**config.mk**
```make
export PLATFORM = ihp-sg13g2
export DESIGN_NAME = alu_issue
export DESIGN_NICKNAME = d
export VERILOG_FILES = /design/src/rtl/alu_issue.sv
export SDC_FILE = /design/constraint.sdc
export NUM_CORES = 1
export LEC_CHECK = 0
export BUFFER_PORTS_ARGS = -buffer_cell sg13g2_buf_2
export CAP_MARGIN = 20
export CORE_MARGIN = 20
export CORE_UTILIZATION = 45
export DETAILED_ROUTE_END_ITERATION = 6
export PLACE_DENSITY = 0.67
export SYNTH_ARGS = -nofsm -noshare
export SYNTH_HDL_FRONTEND = slang
export SYNTH_SLANG_ARGS = --single-unit
```
**constraint.sdc**
```tcl
create_clock -name i_clk -period 1.5 [get_ports i_clk]
set_input_delay 0 -clock i_clk [delete_from_list [all_inputs] [get_ports i_clk]]
set_output_delay 0 -clock i_clk [all_outputs]
set_load 0.01 [all_outputs]
```
**src/rtl/alu_issue.sv**
```systemverilog
// RV32 OP/OP-IMM decode and issue stage with a one-entry skid buffer (optional M ops via ALU_ISSUE_M_EN).
// Latency: one cycle from upstream accept to o_valid when the output register is free or draining.
// Backpressure: the skid register absorbs one entry while i_ready is low; o_ready is the registered negation of skid-full.
module alu_issue #(
    parameter int ALU_OP_W = 8
) (
    input  logic                i_clk,
    input  logic                i_rst_n,
    input  logic                i_valid,
    output logic                o_ready,
    input  logic [31:0]         i_instr,
    input  logic [31:0]         i_rs1_data,
    input  logic [31:0]         i_rs2_data,
    output logic                o_valid,
    input  logic                i_ready,
    output logic [ALU_OP_W-1:0] o_alu_op,
    output logic [31:0]         o_a,
    output logic [31:0]         o_b,
    output logic [4:0]          o_rd,
    output logic                o_illegal
);

    localparam logic [6:0] OPC_OP  = 7'b0110011;
    localparam logic [6:0] OPC_IMM = 7'b0010011;

    localparam logic [ALU_OP_W-1:0] C_NOP = ALU_OP_W'(8'h00);
    localparam logic [ALU_OP_W-1:0] C_ADD = ALU_OP_W'(8'h11);
    localparam logic [ALU_OP_W-1:0] C_SUB = ALU_OP_W'(8'h12);
    localparam logic [ALU_OP_W-1:0] C_AND = ALU_OP_W'(8'h21);
    localparam logic [ALU_OP_W-1:0] C_OR  = ALU_OP_W'(8'h22);
    localparam logic [ALU_OP_W-1:0] C_XOR = ALU_OP_W'(8'h23);
    localparam logic [ALU_OP_W-1:0] C_SLT = ALU_OP_W'(8'h31);
    localparam logic [ALU_OP_W-1:0] C_SLL = ALU_OP_W'(8'h33);
    localparam logic [ALU_OP_W-1:0] C_SRL = ALU_OP_W'(8'h34);
    localparam logic [ALU_OP_W-1:0] C_SRA = ALU_OP_W'(8'h35);
`ifdef ALU_ISSUE_M_EN
    localparam logic [ALU_OP_W-1:0] C_MUL = ALU_OP_W'(8'h13);
    localparam logic [ALU_OP_W-1:0] C_DIV = ALU_OP_W'(8'h14);
    localparam logic [ALU_OP_W-1:0] C_MOD = ALU_OP_W'(8'h15);
`endif

    typedef struct packed {
        logic [ALU_OP_W-1:0] op;
        logic [31:0]         a;
        logic [31:0]         b;
        logic [4:0]          rd;
        logic                ill;
    } entry_t;

    logic [6:0] opcode;
    logic [2:0] funct3;
    logic [6:0] funct7;
    assign opcode = i_instr[6:0];
    assign funct3 = i_instr[14:12];
    assign funct7 = i_instr[31:25];

    // rs1/rs2 index fields arrive pre-read as i_rs*_data
    logic unused_rs_idx;
    assign unused_rs_idx = ^i_instr[19:15];

    logic [ALU_OP_W-1:0] d_op;
    logic                d_legal;
    logic                d_imm;
    logic                d_shamt;
    entry_t              dec;

    // Decode the incoming instruction into an issue entry; anything not matched stays illegal.
    always_comb begin
        d_op    = C_NOP;
        d_legal = 1'b0;
        d_imm   = 1'b0;
        d_shamt = 1'b0;
        if (opcode == OPC_OP) begin
            case (funct7)
                7'b0000000: begin
                    d_legal = 1'b1;
                    case (funct3)
                        3'b000:  d_op = C_ADD;
                        3'b001:  d_op = C_SLL;
                        3'b010:  d_op = C_SLT;
                        3'b100:  d_op = C_XOR;
                        3'b101:  d_op = C_SRL;
                        3'b110:  d_op = C_OR;
                        3'b111:  d_op = C_AND;
                        default: d_legal = 1'b0;
                    endcase
                end
                7'b0100000: begin
                    d_legal = 1'b1;
                    case (funct3)
                        3'b000:  d_op = C_SUB;
                        3'b101:  d_op = C_SRA;
                        default: d_legal = 1'b0;
                    endcase
                end
`ifdef ALU_ISSUE_M_EN
                7'b0000001: begin
                    d_legal = 1'b1;
                    case (funct3)
                        3'b000:  d_op = C_MUL;
                        3'b100:  d_op = C_DIV;
                        3'b110:  d_op = C_MOD;
                        default: d_legal = 1'b0;
                    endcase
                end
`endif
                default: d_legal = 1'b0;
            endcase
        end else if (opcode == OPC_IMM) begin
            d_legal = 1'b1;
            d_imm   = 1'b1;
            case (funct3)
                3'b000: d_op = C_ADD;
                3'b010: d_op = C_SLT;
                3'b100: d_op = C_XOR;
                3'b110: d_op = C_OR;
                3'b111: d_op = C_AND;
                3'b001: begin
                    d_shamt = 1'b1;
                    if (funct7 == 7'b0000000) d_op = C_SLL;
                    else                      d_legal = 1'b0;
                end
                3'b101: begin
                    d_shamt = 1'b1;
                    if (funct7 == 7'b0000000)      d_op = C_SRL;
                    else if (funct7 == 7'b0100000) d_op = C_SRA;
                    else                           d_legal = 1'b0;
                end
                default: d_legal = 1'b0;
            endcase
        end

        dec.rd  = i_instr[11:7];
        dec.ill = ~d_legal;
        if (d_legal) begin
            dec.op = d_op;
            dec.a  = i_rs1_data;
            if (d_shamt)    dec.b = {27'd0, i_instr[24:20]};
            else if (d_imm) dec.b = {{20{i_instr[31]}}, i_instr[31:20]};
            else            dec.b = i_rs2_data;
        end else begin
            dec.op = C_NOP;
            dec.a  = 32'd0;
            dec.b  = 32'd0;
        end
    end

    entry_t out_q;
    entry_t skid_q;
    logic   out_vld;
    logic   skid_full;
    logic   rdy_q;

    logic accept;
    logic drain;
    assign accept = i_valid & rdy_q;
    assign drain  = out_vld & i_ready;

    logic out_load_dec;
    logic out_load_skid;
    logic skid_load;
    logic out_vld_nxt;
    logic skid_full_nxt;

    // Steer each edge's accept/drain into the output and skid registers, preserving order.
    always_comb begin
        out_load_dec  = 1'b0;
        out_load_skid = 1'b0;
        skid_load     = 1'b0;
        out_vld_nxt   = out_vld;
        skid_full_nxt = skid_full;
        if (drain) begin
            if (skid_full) begin
                // rdy_q is low while the skid is full, so no accept can coincide here
                out_load_skid = 1'b1;
                skid_full_nxt = 1'b0;
            end else if (accept) begin
                out_load_dec = 1'b1;
            end else begin
                out_vld_nxt = 1'b0;
            end
        end else if (accept) begin
            if (out_vld) begin
                skid_load     = 1'b1;
                skid_full_nxt = 1'b1;
            end else begin
                out_load_dec = 1'b1;
                out_vld_nxt  = 1'b1;
            end
        end
    end

    // Control and data state; reset drops any in-flight entries.
    always_ff @(posedge i_clk or negedge i_rst_n) begin
        if (!i_rst_n) begin
            out_vld   <= 1'b0;
            skid_full <= 1'b0;
            rdy_q     <= 1'b1;
            out_q     <= '0;
            skid_q    <= '0;
        end else begin
            out_vld   <= out_vld_nxt;
            skid_full <= skid_full_nxt;
            rdy_q     <= ~skid_full_nxt;
            if (out_load_skid)     out_q <= skid_q;
            else if (out_load_dec) out_q <= dec;
            if (skid_load)         skid_q <= dec;
        end
    end

    assign o_ready   = rdy_q;
    assign o_valid   = out_vld;
    assign o_alu_op  = out_q.op;
    assign o_a       = out_q.a;
    assign o_b       = out_q.b;
    assign o_rd      = out_q.rd;
    assign o_illegal = out_q.ill;

endmodule
```
Word level (Yosys, flattened, before mapping)
Cells that the tools add are included.

cells by class
  eq/ne operators = 11
  multiplexer cells = 45
  bitwise operators = 4
  reductions and logical operators = 9

operator list
  cell                                           count
  two-way mux 78 bit                             2
  case mux 6 bit (7 select lines)                2
  two-way mux 72 bit                             1
  two-way mux 32 bit                             2
  two-way mux 1 bit                              29
  two-way mux 6 bit                              4
  case mux 6 bit (2 select lines)                2
  == test 7 x 6 -> 1 bit, second input constant  2
  == test 3 bit, second input constant           4
  two-way mux 8 bit                              1
  == test 7 x 5 -> 1 bit, second input constant  1
  zero test 7 bit                                1
  OR reduction 7 bit                             1
  OR reduction 5 bit                             1
  inequality test 2 bit, second input constant   2
  nonzero test 2 bit                             2
  OR reduction 2 bit                             2
  == test 3 x 1 -> 1 bit, second input constant  1
  == test 3 x 2 -> 1 bit, second input constant  1
  zero test 3 bit                                1
  case mux 1 bit (3 select lines)                1
  AND reduction 3 bit                            1
  bitwise AND 1 bit                              2
  inverter 1 bit                                 2
  case mux 1 bit (2 select lines)                1

word-level totals
  register bits after elaboration = 159
  input bits = 100
  output and inout bits = 80

Longest topological paths before layout
Gate-level depths: netlist of the first run.

  depth in word-level cells = 9
  mapped depth = 10
  gate-level depth less buffers = 5

Least setup slack after synthesis of the first run
OpenSTA, ideal clock, no wires.

  kind = register -> register
  start point = reg out_vld (netlist: o_valid)
  end point = reg out_q, in the netlist o_a[21]
  setup time = 0.126 ns
  arrival = 1.006 ns
  setup slack = 0.367 ns
  cell stages (with the launch flop) = 10
  buffers on the path = 4
  cell sequence = dfrbpq_1 > and2_1 > o21ai_1 > buf_1 > nor2_1 > o21ai_1 > buf_4 > buf_8 > buf_8 > o21ai_1

between the ends
  cells in the longest elaborated chain, start to end = 4

RTL lines
  element                              RTL line  RTL
  start, declared                      150       logic out_vld;
  start signal, assigned               202       out_vld <= out_vld_nxt;
  two-way mux 1 bit                    183       if (out_vld) begin
  two-way mux 1 bit                    182       end else if (accept) begin
  two-way mux 1 bit                    172       if (drain) begin
  nonzero test 2 bit (no source line)  -
  end signal, assigned                 205       if (out_load_skid) out_q <= skid_q;
  end, declared                        148       entry_t out_q;

Parallel ways exist; a longest one is shown, timed or not.
A chain may end at the register's enable or synchronous reset.

Final worst setup path of the first run
  start point = in i_instr[25]
  end point = reg out_q, in the netlist o_a[2]

between the ends
  cells in the longest elaborated chain, start to end = 9

RTL lines
  element                          RTL line  RTL
  start, declared                  11        input logic [31:0] i_instr,
  == test 7 x 6 -> 1 bit           74, 126
  two-way mux 1 bit                126       else if (funct7 == 7'b0100000) d_op = C_SRA;
  two-way mux 1 bit                125       if (funct7 == 7'b0000000) d_op = C_SRL;
  case mux 1 bit (3 select lines)  112       case (funct3)
  two-way mux 1 bit                109       end else if (opcode == OPC_IMM) begin
  two-way mux 1 bit (*)            73        if (opcode == OPC_OP) begin
  two-way mux 72 bit (*)           135       if (d_legal) begin
  two-way mux 78 bit (*)           206       else if (out_load_dec) out_q <= dec;
  two-way mux 78 bit (*)           205

Every way passes the cells marked *; elsewhere a longest branch is shown, timed or not. The select of a mux whose other input is x is not followed.

==> results of run 1 <==
routing by layer:
| metal | global-route usage, % | share of wire [%] |
|---|---|---|
| Metal5 | 0 | 0 |
| Metal3 | 15.5 | 46 |
| Metal4 | 0.0703 | 2.3 |
| Metal2 | 23.0 | 52 |
stage by stage:
step | area (um2) | util [%] | worst slack, ns | hold WS [ns]
3_5_place_dp | 15000 | 53.2 | 0.00460 | 0.182
6_report | 18000 | 64.0 | 0.0981 | 0.0269
4_1_cts | 18000 | 63.8 | 0.0251 | 0.00652
2_1_floorplan | 13000 | - | 0.367 | 0.0920
3_3_place_gp | 15000 | 53.2 | 0.0806 | 0.180
5_1_grt | 18000 | 64.0 | 0.00924 | 0.0453
logic make-up after synthesis:
group,count (synthesis)
AO/OA/AOI/OAI,260
XOR/XNOR,1
buffers and inverters,110
flip-flops,153
multiplexers,11
other,1
AND/OR/NAND/NOR,237
report_power, final:
group	internal, mW	switching, mW
logic	0.566	0.837
registers	5.83	0.0808
clock network	3.17	1.37
area by class of cell:
| cell class | count | area, um2 |
|---|---|---|
| Fill cell | 1366 | 10200 |
| Sequential cell | 153 | 7500 |
| Multi-Input combinational cell | 509 | 4670 |
| Timing Repair Buffer | 388 | 4100 |
| Clock buffer | 49 | 1500 |
| Inverter | 37 | 201 |
| Clock inverter | 7 | 38.1 |
| Tie cell | 3 | 21.8 |
what timing repair did:
action / 4_1_cts / 5_1_grt
resized for setup: 0 / 0
hold endpoints to repair: 144 / 0
hold buffers: 89 / 0
setup buffers: 0 / 6
setup endpoints to repair: 0 / 109
registers in the layout, summed over array words and instances, names as in the netlist:
register	flops
skid_q	75
o_a	32
o_b	32
o_alu_op	5
o_rd	5
o_illegal	1
o_ready	1
o_valid	1
skid_full	1
cell usage in the layout (no fill, tap or decap), types with 11 or more instances in the layout:
cell	synthesis	layout
sg13g2_a22oi_1	72	72
sg13g2_and2_1	28	28
sg13g2_buf_1	54	100
sg13g2_buf_16	0	16
sg13g2_buf_2	16	185
sg13g2_buf_8	2	37
sg13g2_dfrbpq_1	153	153
sg13g2_dlygate4sd3_1	0	89
sg13g2_inv_1	37	44
sg13g2_mux2_1	11	11
sg13g2_nand2_1	123	123
sg13g2_nor2_1	38	38
sg13g2_o21ai_1	175	175
worst paths after layout:
kind / startpoint / to / slack [ns] / cells past startpoint
setup / recovery: i_instr[25] / o_a[2]$_DFFE_PN0P_ / 0.1 / 11
hold / removal: i_rst_n / skid_q[32]$_DFFE_PN0P_ / 0.03 / 2
setup reg to reg: o_ready$_DFF_PN1_ / skid_q[41]$_DFFE_PN0P_ / 0.17 / 7
hold reg to reg: skid_q[6]$_DFFE_PN0P_ / skid_q[6]$_DFFE_PN0P_ / 0.28 / 2
max in group asynchronous: i_rst_n / skid_q[40]$_DFFE_PN0P_ / 1.05 / 3
min in group i_clk: i_instr[31] / skid_q[70]$_DFFE_PN0P_ / 0.03 / 5
==> PnR_summary.wiki, run 1 <==
{| class="wikitable"
! Metric !! Value
|-
| Outcome || finished, violations left
|-
| Failing checks || max-fanout violations
|-
| Type of the setup path with the least slack || input pin to flop
|-
| Startpoint types || input pin
|-
| Width of the die || 210 um
|-
| Average cell area after synthesis || around 17 um2
|-
| Cell types with the highest counts after synthesis || sg13g2_o21ai_1 (175), sg13g2_dfrbpq_1 (153), sg13g2_nand2_1 (123), sg13g2_a22oi_1 (72), sg13g2_buf_1 (54)
|-
| Post-synthesis sequential element count || 153
|-
| Slew at the pin closest to its max-slew limit || 0.294 ns
|-
| Buffer cell driving the clock tree root || sg13g2_buf_8
|-
| Cell occurring most often along the worst timing path || sg13g2_buf_2
|-
| Post-Route Setup TNS || 0 ns
|-
| Core Box Area || 28200 um2
|-
| Routed via count divided by cell count || between 5 and 6
|-
| Total power per unit cell area || roughly 660 nW/um2
|-
| Xor and xnor area share after synthesis || 0.112%
|-
| TritonCTS Buffers || 49
|-
| Series of cell instances along the critical path || dlygate4sd3_1 -> buf_2 -> nor4_2 -> buf_2 -> nand3_1 -> a221oi_1 -> buf_2 -> o21ai_1 -> buf_4 -> buf_1 -> o21ai_1
|-
| Main combinational cell family by area after synthesis || compound AO/OA/AOI/OAI gates
|-
| Routed wire length on Metal3 || 14.4 mm
|-
| Max H-tree Level || 5
|-
| Required time worst endpoint || roughly 1.7 ns
|-
| Final total power || 11.9 mW
|-
| Arrival @ worst endpoint || between 1.5 and 2 ns
|-
| Proportion of layout cells with a drive suffix above 1 || between 20% and 30%
|-
| Top FF cell, synth || sg13g2_dfrbpq_1
|-
| Overflow left after global routing || 0
|-
| Setup repair after global routing missed its margin || no
|-
| Maximum single-stage delay on the critical path || 0.37 ns
|-
| Clock tree from TritonCTS || built
|-
| Hold crit path type || input pin to asynchronous set/reset pin
|-
| Count of pins over their slew limit || 0
|-
| Worst slew slack as a fraction of its limit || ~90%
|-
| Kind of end point of the critical path || flop
|-
| Compound-cell area share of the yosys netlist || approximately 19%
|-
| Most frequent cell after synthesis || sg13g2_o21ai_1
|-
| Vertical die dimension || ~210 um
|-
| Warnings from Yosys || 1
|-
| Setup violations, final || 0
|-
| DR WL/cell || around 27 um
|-
| Tap Count || 0
|-
| Max-cap violation count || 0
|-
| Clk sink count || between 150 and 200
|-
| Synthesized instance count || 773
|-
| Drt pass-1 iters || 4
|-
| Sequential area share after synthesis || 57.8%
|-
| Maximum number of pins on one net before global-route repair || 17
|-
| Pins over their fanout limit || 1
|-
| Number of vias in the routed layout || about 6700
|-
| Port Buffers || 171
|-
| Buf+Inv Stages, Crit Path || 6
|-
| Area share of the largest cell type after synthesis || slightly below 60%
|-
| Top cell type by total area after synthesis || sg13g2_dfrbpq_1
|-
| Count of inserted antenna diode cells || 0
|-
| # rows || between 40 and 50
|-
| Global router's overall resource usage || a little under a tenth
|-
| Antenna violations before repair || 0
|-
| Proportion of synthesized area in mux cells || under 10%
|-
| Net total in the final layout || 1241
|-
| Final instance count without filler cells || about 1100
|-
| Setup Skew || ~0.0046 ns
|-
| Clock latency of the later-clocked register in the worst-skew pair || roughly 0.37 ns
|-
| Simple-gate portion of the synthesized area || roughly 15%
|-
| Io pins || 180
|-
| Wire length of the first global-routing pass || 48.4 mm
|-
| Half-perimeter wire length after placement || 22.7 mm
|-
| Max FO, Critical Path || 8
|-
| Die area || 44000 um2
|-
| Effective utilization at floorplan || between 40 and 50%
|-
| Violation count after the first detailed-routing iteration || 373
|-
| Dominant delay contributor by cell family on the critical path || buffers and inverters
|-
| Post-Synthesis Cell Area || ~13000 um2
|-
| Number of remaining DRC errors || 0
|-
| Ranking of synthesized cells by area || sg13g2_dfrbpq_1 (58%), sg13g2_o21ai_1 (12%), sg13g2_nand2_1 (6.9%)
|-
| IR drop worst, VDD || 0.0116 V
|-
| Routed wl Metal4 || ~710 um
|-
| Total placed cells including tap cells || about 1000
|-
| GP Congestion || around 0.58
|-
| Synth cell types || 30
|-
| Hold violation total from the final report || 0
|-
| Post-DRT Antenna Nets || 0
|-
| Wire length reported by the detailed router || between 30 and 40 mm
|-
| Maximum number of buffers from clock root to sink || 3
|-
| Synthesis-to-finish area growth || 39.0%
|-
| Vias in the first global route || 7074
|-
| Tmin final || 1.40 ns
|-
| Clk slew on worst S/H paths || ~0.020 ns
|-
| Cell leakage power || around 780 nW
|-
| Post-route clock period utilization || between 90 and 100%
|-
| Crit path max-delay cell type || sg13g2_dlygate4sd3_1
|-
| Max Clock Freq || just over 700 MHz
|-
| DRT Metal2 WL || roughly 16 mm
|}
(Power assumes the default switching activity.)
==> run 2: changes to the inputs <==
--- a/config.mk
+++ b/config.mk
@@ -10,7 +10,8 @@
 export CORE_MARGIN = 20
 export CORE_UTILIZATION = 45
 export DETAILED_ROUTE_END_ITERATION = 6
-export PLACE_DENSITY = 0.67
+export GPL_TIMING_DRIVEN = 0
+export PLACE_DENSITY = 0.7
 export SYNTH_ARGS = -nofsm -noshare
 export SYNTH_HDL_FRONTEND = slang
 export SYNTH_SLANG_ARGS = --single-unit
==> run 2 against run 1 <==
The run still ends with max-fanout violations unresolved. Flip-flop and latch count unchanged. Final area up 1.1%. Power up 1.9%. Clock power up 0.9%. Largest cell class unchanged. Highest routed layer unchanged.
==> PnR_summary.wiki, run 2 (same netlist as run 1, synthesis figures left out) <==
{| class="wikitable"
! Metric !! Value
|-
| Outcome || finished, violations left
|-
| Failing checks || max-fanout violations
|-
| Net total in the final layout || approximately 1300
|-
| Proportion of layout cells with a drive suffix above 1 || between 20 and 25%
|-
| Vertical die dimension || 210 um
|-
| Type of the setup path with the least slack || input pin to flop
|-
| Dominant delay contributor by cell family on the critical path || buffers and inverters
|-
| Cell leakage power || roughly 780 nW
|-
| Most used cells in the layout excluding fill and tap cells || sg13g2_buf_2 (209), sg13g2_o21ai_1 (175), sg13g2_dfrbpq_1 (153)
|-
| DR WL/cell || roughly 30 um
|-
| Series of cell instances along the critical path || buf_2 -> nor3_1 -> and4_1 -> buf_1 -> buf_1 -> buf_2 -> mux2_1 -> dlygate4sd3_1 -> nand2_1 -> o21ai_1
|-
| Worst setup slack after placement || -0.0681 ns
|-
| DRT Metal2 WL || 18.1 mm
|-
| Post-Route Setup TNS || 0 ns
|-
| Arrival @ worst endpoint || roughly 1.7 ns
|-
| Startpoint types || input pin
|-
| Post-route clock period utilization || 96.2%
|-
| Source of the worst hold timing path || i_instr[26]
|-
| Tap Count || 0
|-
| Max H-tree Level || 5
|-
| Total power per unit cell area || 663 nW/um2
|-
| Die area || roughly 44000 um2
|-
| Count of pins over their slew limit || 0
|-
| Source of the critical timing path || i_instr[5]
|-
| Buf+Inv Stages, Crit Path || 5
|-
| TritonCTS Buffers || 49
|-
| Number of remaining DRC errors || 0
|-
| Number of vias in the routed layout || between 7000 and 8000
|-
| Fill cell count || 1353
|-
| Hold crit path type || input pin to flop
|-
| Hold violation total from the final report || 0
|-
| Setup Skew || between 0.002 and 0.003 ns
|-
| Worst slew slack as a fraction of its limit || between 80% and 90%
|-
| Maximum single-stage delay on the critical path || 0.40 ns
|-
| Violation count after the first detailed-routing iteration || approximately 360
|-
| Tmin final || around 1.4 ns
|-
| Register ranked first by flip-flop count || skid_q
|-
| Clk slew on worst S/H paths || around 0.020 ns
|-
| Width of the die || 210 um
|-
| Max FFs per register || 75
|-
| Antenna violations before repair || 0
|-
| Routed via count divided by cell count || 5.99
|-
| Storage cell area || 7500 um2
|-
| Pins over their fanout limit || 1
|-
| # rows || 44
|-
| Core Box Area || roughly 28000 um2
|-
| IR drop worst, VDD || between 0.01 and 0.015 V
|-
| Clock tree from TritonCTS || built
|-
| Synthesis-to-finish area growth || 40.5%
|-
| Kind of end point of the critical path || flop
|-
| Io pins || 180
|-
| Routed wire length on Metal3 || roughly 16 mm
|-
| Slew at the pin closest to its max-slew limit || about 0.27 ns
|-
| Top Layer Used || Metal4
|-
| Reg-to-reg critical path startpoint || o_valid$_DFFE_PN0P_
|-
| Required time worst endpoint || 1.74 ns
|-
| Max-cap violation count || 0
|-
| Global router's overall resource usage || 10.6%
|-
| Post-route setup slack || about 0.057 ns
|-
| Effective utilization at floorplan || between 40 and 50%
|-
| Most frequent standard cell in the layout excluding fill and tap cells || sg13g2_buf_2
|-
| Post-DRT Antenna Nets || 0
|-
| Count of inserted antenna diode cells || 0
|-
| Setup violations, final || 0
|-
| Half-perimeter wire length after placement || 25.6 mm
|-
| Vias in the first global route || roughly 7300
|-
| Clk sink count || about 150
|-
| Maximum number of pins on one net before global-route repair || 17
|-
| Maximum number of buffers from clock root to sink || 3
|-
| Wire length reported by the detailed router || about 35 mm
|-
| Routed wl Metal4 || roughly 1.2 mm
|-
| Port Buffers || ~170
|-
| Overflow left after global routing || 0
|-
| Clock latency of the later-clocked register in the worst-skew pair || between 0.3 and 0.4 ns
|-
| GP Congestion || ~0.58
|-
| Area of the multi-input gates || between 4000 and 5000 um2
|-
| Max Clock Freq || around 700 MHz
|-
| Crit path max-delay cell type || sg13g2_dlygate4sd3_1
|-
| Buffer cell driving the clock tree root || sg13g2_buf_8
|-
| Wire length of the first global-routing pass || between 50 and 60 mm
|-
| Max FO, Critical Path || 8
|-
| Drt pass-1 iters || 5
|}
==> run 2: worst min-delay path, cell delays in order <==
cell            delay, ns
sg13g2_buf_2         0.06
sg13g2_nor4_2        0.06
sg13g2_nand2_1       0.10
sg13g2_nor4_1        0.07
sg13g2_a21o_1        0.08
==> run 2: where the power goes <==
group          internal [mW]  switching [mW]
combinational          0.643           0.939
clock                   3.17            1.41
sequential              5.83          0.0836
total                   9.65            2.43
==> run 2: cell type report <==
type                    count  area share (%)
plain buffers              73            3.30
clock buffers              49            8.25
clock inverters             7           0.209
inverters                  37            1.11
multi-input cells         509            25.7
flip-flops and latches    153            41.1
tie cells                   3           0.119
repair buffers            348            20.2
==> run 2: repair_timing <==
action                                  in CTS  in global routing
pin swaps                                    0                  3
endpoints found under the setup margin      79                138
resized for setup                            5                 24
hold buffers                                89                  0
setup buffers                                0                  6
endpoints found under the hold margin      144                  0
==> run 2: final timing paths <==
kind | endpoint | slack (ns) | cells past startpoint
hold reg to reg | o_rd[2]$_DFFE_PN0P_ | 0.28 | 2
setup reg to reg | o_a[9]$_DFFE_PN0P_ | 0.10 | 9
hold / removal | skid_q[72]$_DFFE_PN0P_ | 0.04 | 5
max in group asynchronous | o_rd[3]$_DFFE_PN0P_ | 0.76 | 5
min in group asynchronous | skid_q[69]$_DFFE_PN0P_ | 0.15 | 3
setup / recovery | skid_q[10]$_DFFE_PN0P_ | 0.06 | 10
==> run 2: through the flow <==
| step | total power, mW | cells | area (um2) | hold WS (ns) | util (%) |
|---|---|---|---|---|---|
| 2_1_floorplan | 6.61 | 775 | 13000 | 0.0920 | - |
| 3_3_place_gp | 7.16 | 942 | 14500 | 0.178 | 51.5 |
| 3_5_place_dp | 7.31 | 1027 | 15100 | 0.182 | 53.6 |
| 4_1_cts | 12.0 | 1172 | 18100 | 0.00654 | 64.3 |
| 5_1_grt | 12.5 | 1179 | 18200 | 0.0157 | 64.7 |
| 6_report | 12.1 | 1179 | 18200 | 0.0396 | 64.7 |
==> run 2: layer usage <==
metal,GRT usage (%),vias up
Metal5,0,-
Metal3,16.7,199
Metal1,-,3586
Metal2,26.3,3279
Metal4,0.311,0
==> run 3: changes to the inputs <==
--- a/config.mk
+++ b/config.mk
@@ -7,11 +7,13 @@
 export LEC_CHECK = 0
 export BUFFER_PORTS_ARGS = -buffer_cell sg13g2_buf_2
 export CAP_MARGIN = 20
+export CELL_PAD_IN_SITES_DETAIL_PLACEMENT = 0
+export CELL_PAD_IN_SITES_GLOBAL_PLACEMENT = 1
 export CORE_MARGIN = 20
-export CORE_UTILIZATION = 45
+export CORE_UTILIZATION = 43
 export DETAILED_ROUTE_END_ITERATION = 6
 export GPL_TIMING_DRIVEN = 0
-export PLACE_DENSITY = 0.7
+export PLACE_DENSITY_LB_ADDON = 0.1
 export SYNTH_ARGS = -nofsm -noshare
 export SYNTH_HDL_FRONTEND = slang
 export SYNTH_SLANG_ARGS = --single-unit
==> constraint.sdc (replaced) <==
create_clock -name i_clk -period 1.5 [get_ports i_clk]
set_input_delay 0.3 -clock i_clk [delete_from_list [all_inputs] [get_ports i_clk]]
set_output_delay 0.3 -clock i_clk [all_outputs]
set_load 0.01 [all_outputs]
==> run 3 against run 2 <==
The run still ends with max-fanout violations unresolved. Largest power group unchanged. Global-route usage is 0.59 points lower. Via count is 4.6% lower. Die area is 3.8% higher. Final area is 7.4% lower. Largest cell class unchanged. Non-clock buffer count is 88 lower. Sequential share of layout area is 3.3 points higher. Flip-flop and latch count stayed put. Fmax is 2.1% higher. Core utilization is 7.4 points lower. Combinational power is 9% lower. Power is 1.2% lower. Highest routed layer is now Metal5.
==> PnR_summary.wiki, run 3 (same netlist as run 1, synthesis figures left out) <==
{| class="wikitable"
! Metric !! Value
|-
| Post-route setup slack || about 0.086 ns
|-
| Most used cells in the layout excluding fill and tap cells || sg13g2_buf_2 (212), sg13g2_o21ai_1 (175), sg13g2_dfrbpq_1 (152)
|-
| Synthesis-to-finish area growth || 30.2%
|-
| Outcome || finished, violations left
|-
| Most frequent standard cell in the layout excluding fill and tap cells || sg13g2_buf_2
|-
| Wire length reported by the detailed router || approximately 34 mm
|-
| Count of pins over their slew limit || 0
|-
| Tap Count || 0
|-
| Worst slew slack as a fraction of its limit || between 90% and 100%
|-
| Max Clock Freq || about 710 MHz
|-
| Pins over their fanout limit || 1
|-
| Number of hold buffers added after CTS || 0
|-
| Net total in the final layout || roughly 1200
|-
| Number of vias in the routed layout || 6741
|-
| IR drop worst, VDD || 0.0178 V
|-
| Series of cell instances along the critical path || buf_2 -> nor4_2 -> nand3_1 -> a221oi_1 -> o21ai_1 -> buf_4 -> buf_8 -> buf_2 -> buf_1 -> o21ai_1
|-
| Maximum single-stage delay on the critical path || ~0.23 ns
|-
| Crit path max-delay cell type || sg13g2_a221oi_1
|-
| Register ranked first by flip-flop count || skid_q
|-
| Type of the setup path with the least slack || input pin to flop
|-
| Width of the die || around 210 um
|-
| DR WL/cell || around 31 um
|-
| Total power per unit cell area || roughly 710 nW/um2
|-
| Area of the multi-input gates || ~4700 um2
|-
| Wire length of the first global-routing pass || between 50 and 60 mm
|-
| Dominant delay contributor by cell family on the critical path || buffers and inverters
|-
| Setup Skew || 0.0144 ns
|-
| Clock tree from TritonCTS || built
|-
| Clock latency of the later-clocked register in the worst-skew pair || about 0.37 ns
|-
| Worst setup slack after placement || -0.730 ns
|-
| Slew at the pin closest to its max-slew limit || around 0.25 ns
|-
| Clk slew on worst S/H paths || about 0.030 ns
|-
| Max H-tree Level || 5
|-
| Post-DRT Antenna Nets || 0
|-
| Kind of end point of the critical path || flop
|-
| Buf+Inv Stages, Crit Path || 5
|-
| Maximum number of pins on one net before global-route repair || 17
|-
| Count of inserted antenna diode cells || 0
|-
| Number of remaining DRC errors || 0
|-
| Cell leakage power || 898 nW
|-
| Fill cell count || approximately 1600
|-
| Core Box Area || 29500 um2
|-
| Violation count after the first detailed-routing iteration || 332
|-
| Clk sink count || about 150
|-
| Hold violation total from the final report || 0
|-
| Maximum number of buffers from clock root to sink || 3
|-
| Arrival @ worst endpoint || roughly 1.7 ns
|-
| Die area || about 46000 um2
|-
| Setup repair after global routing missed its margin || no
|-
| GP Congestion || 0.555
|-
| # rows || 45
|-
| Overflow left after global routing || 0
|-
| Drt pass-1 iters || 4
|-
| Port Buffers || approximately 170
|-
| Max-cap violation count || 0
|-
| Routed via count divided by cell count || between 6 and 7
|-
| Setup violations, final || 0
|-
| Io pins || 180
|-
| Buffer cell driving the clock tree root || sg13g2_buf_8
|-
| Antenna violations before repair || 0
|-
| Max FFs per register || between 70 and 80
|-
| Proportion of layout cells with a drive suffix above 1 || approximately 26%
|-
| Hold crit path type || input pin to flop
|-
| Final standard cell utilization of the core || approximately 57%
|-
| TritonCTS Buffers || 49
|-
| Effective utilization at floorplan || 44.0%
|-
| Half-perimeter wire length after placement || around 27 mm
|-
| Failing checks || max-fanout violations
|-
| Vertical die dimension || approximately 210 um
|-
| Startpoint types || input pin
|-
| Max FO, Critical Path || 8
|-
| Post-route clock period utilization || ~94%
|-
| Global router's overall resource usage || 9.96%
|-
| Vias in the first global route || roughly 7100
|-
| Tmin final || approximately 1.4 ns
|-
| Storage cell area || around 7500 um2
|-
| Required time worst endpoint || between 1.5 and 2 ns
|}
## run 3: changes by cell type in the layout (fill, tap and decap cells not counted), sizes merged
cell	change
dlygate4sd3	-89
buf	+1
## run 3: worst reg2reg max path: cells and delay by family (launching register included)
kind            cells  stage delay [ns]
simple gates        1             0.12
buf+inv             5             0.75
flops               1             0.21
compound gates      2             0.16
## run 3: timing repair
item                                    4_1_cts  5_1_grt
resized for setup                            11       41
setup buffers                                 6        3
pin swaps                                     5        6
endpoints found under the setup margin       84      136
## run 3: through the flow
step | instance area (um2) | hold slack, ns | power, mW | TNS, ns | instances
final | 16900 | 0.103 | 11.9 | 0 | 1091
after global routing | 16900 | 0.0643 | 12.3 | 0 | 1091
after CTS | 16700 | 0.0777 | 11.9 | 0 | 1088
after detailed placement | 15100 | 0.277 | 7.33 | -47.58 | 1026
after global placement | 14500 | 0.271 | 7.19 | -159.54 | 942
after floorplan | 13000 | 0.262 | 6.61 | 0 | 775
## run 3: metal layers
| layer | track usage, % | vias up | wire [um] |
|---|---|---|---|
| Metal1 | - | 3423 | - |
| Metal2 | 24.2 | 3181 | 17400 |
| Metal3 | 16.5 | 135 | 16100 |
| Metal4 | 0 | 2 | 752 |
| Metal5 | 0 | - | 19 |
## run 3: where the power goes
part | switching (mW) | internal (mW)
Clock | 1.40 | 3.17
Combinational | 0.923 | 0.507
Sequential | 0.0935 | 5.83
Total | 2.42 | 9.51
## run 3: worst paths after layout
kind                                   startpoint                      to  slack (ns)  depth (start not counted)
min in group asynchronous                 i_rst_n     o_b[28]$_DFFE_PN0P_        0.30                          2
setup / recovery                      i_instr[28]     o_b[28]$_DFFE_PN0P_        0.09                         10
hold reg to reg            skid_q[71]$_DFFE_PN0P_  skid_q[71]$_DFFE_PN0P_        0.28                          2
hold / removal                     i_rs1_data[23]     o_a[23]$_DFFE_PN0P_        0.10                          3
setup reg to reg              o_valid$_DFFE_PN0P_     o_a[17]$_DFFE_PN0P_        0.13                          8
max in group asynchronous                 i_rst_n      o_b[4]$_DFFE_PN0P_        0.54                          4
## run 3: cell type report
class,instances,area share [%]
Sequential cell,153,44.4
Multi-Input combinational cell,509,27.8
Clock buffer,49,8.91
Inverter,37,1.19
Timing Repair Buffer,260,13.7
Clock inverter,7,0.226
Buffer,73,3.63
Tie cell,3,0.129
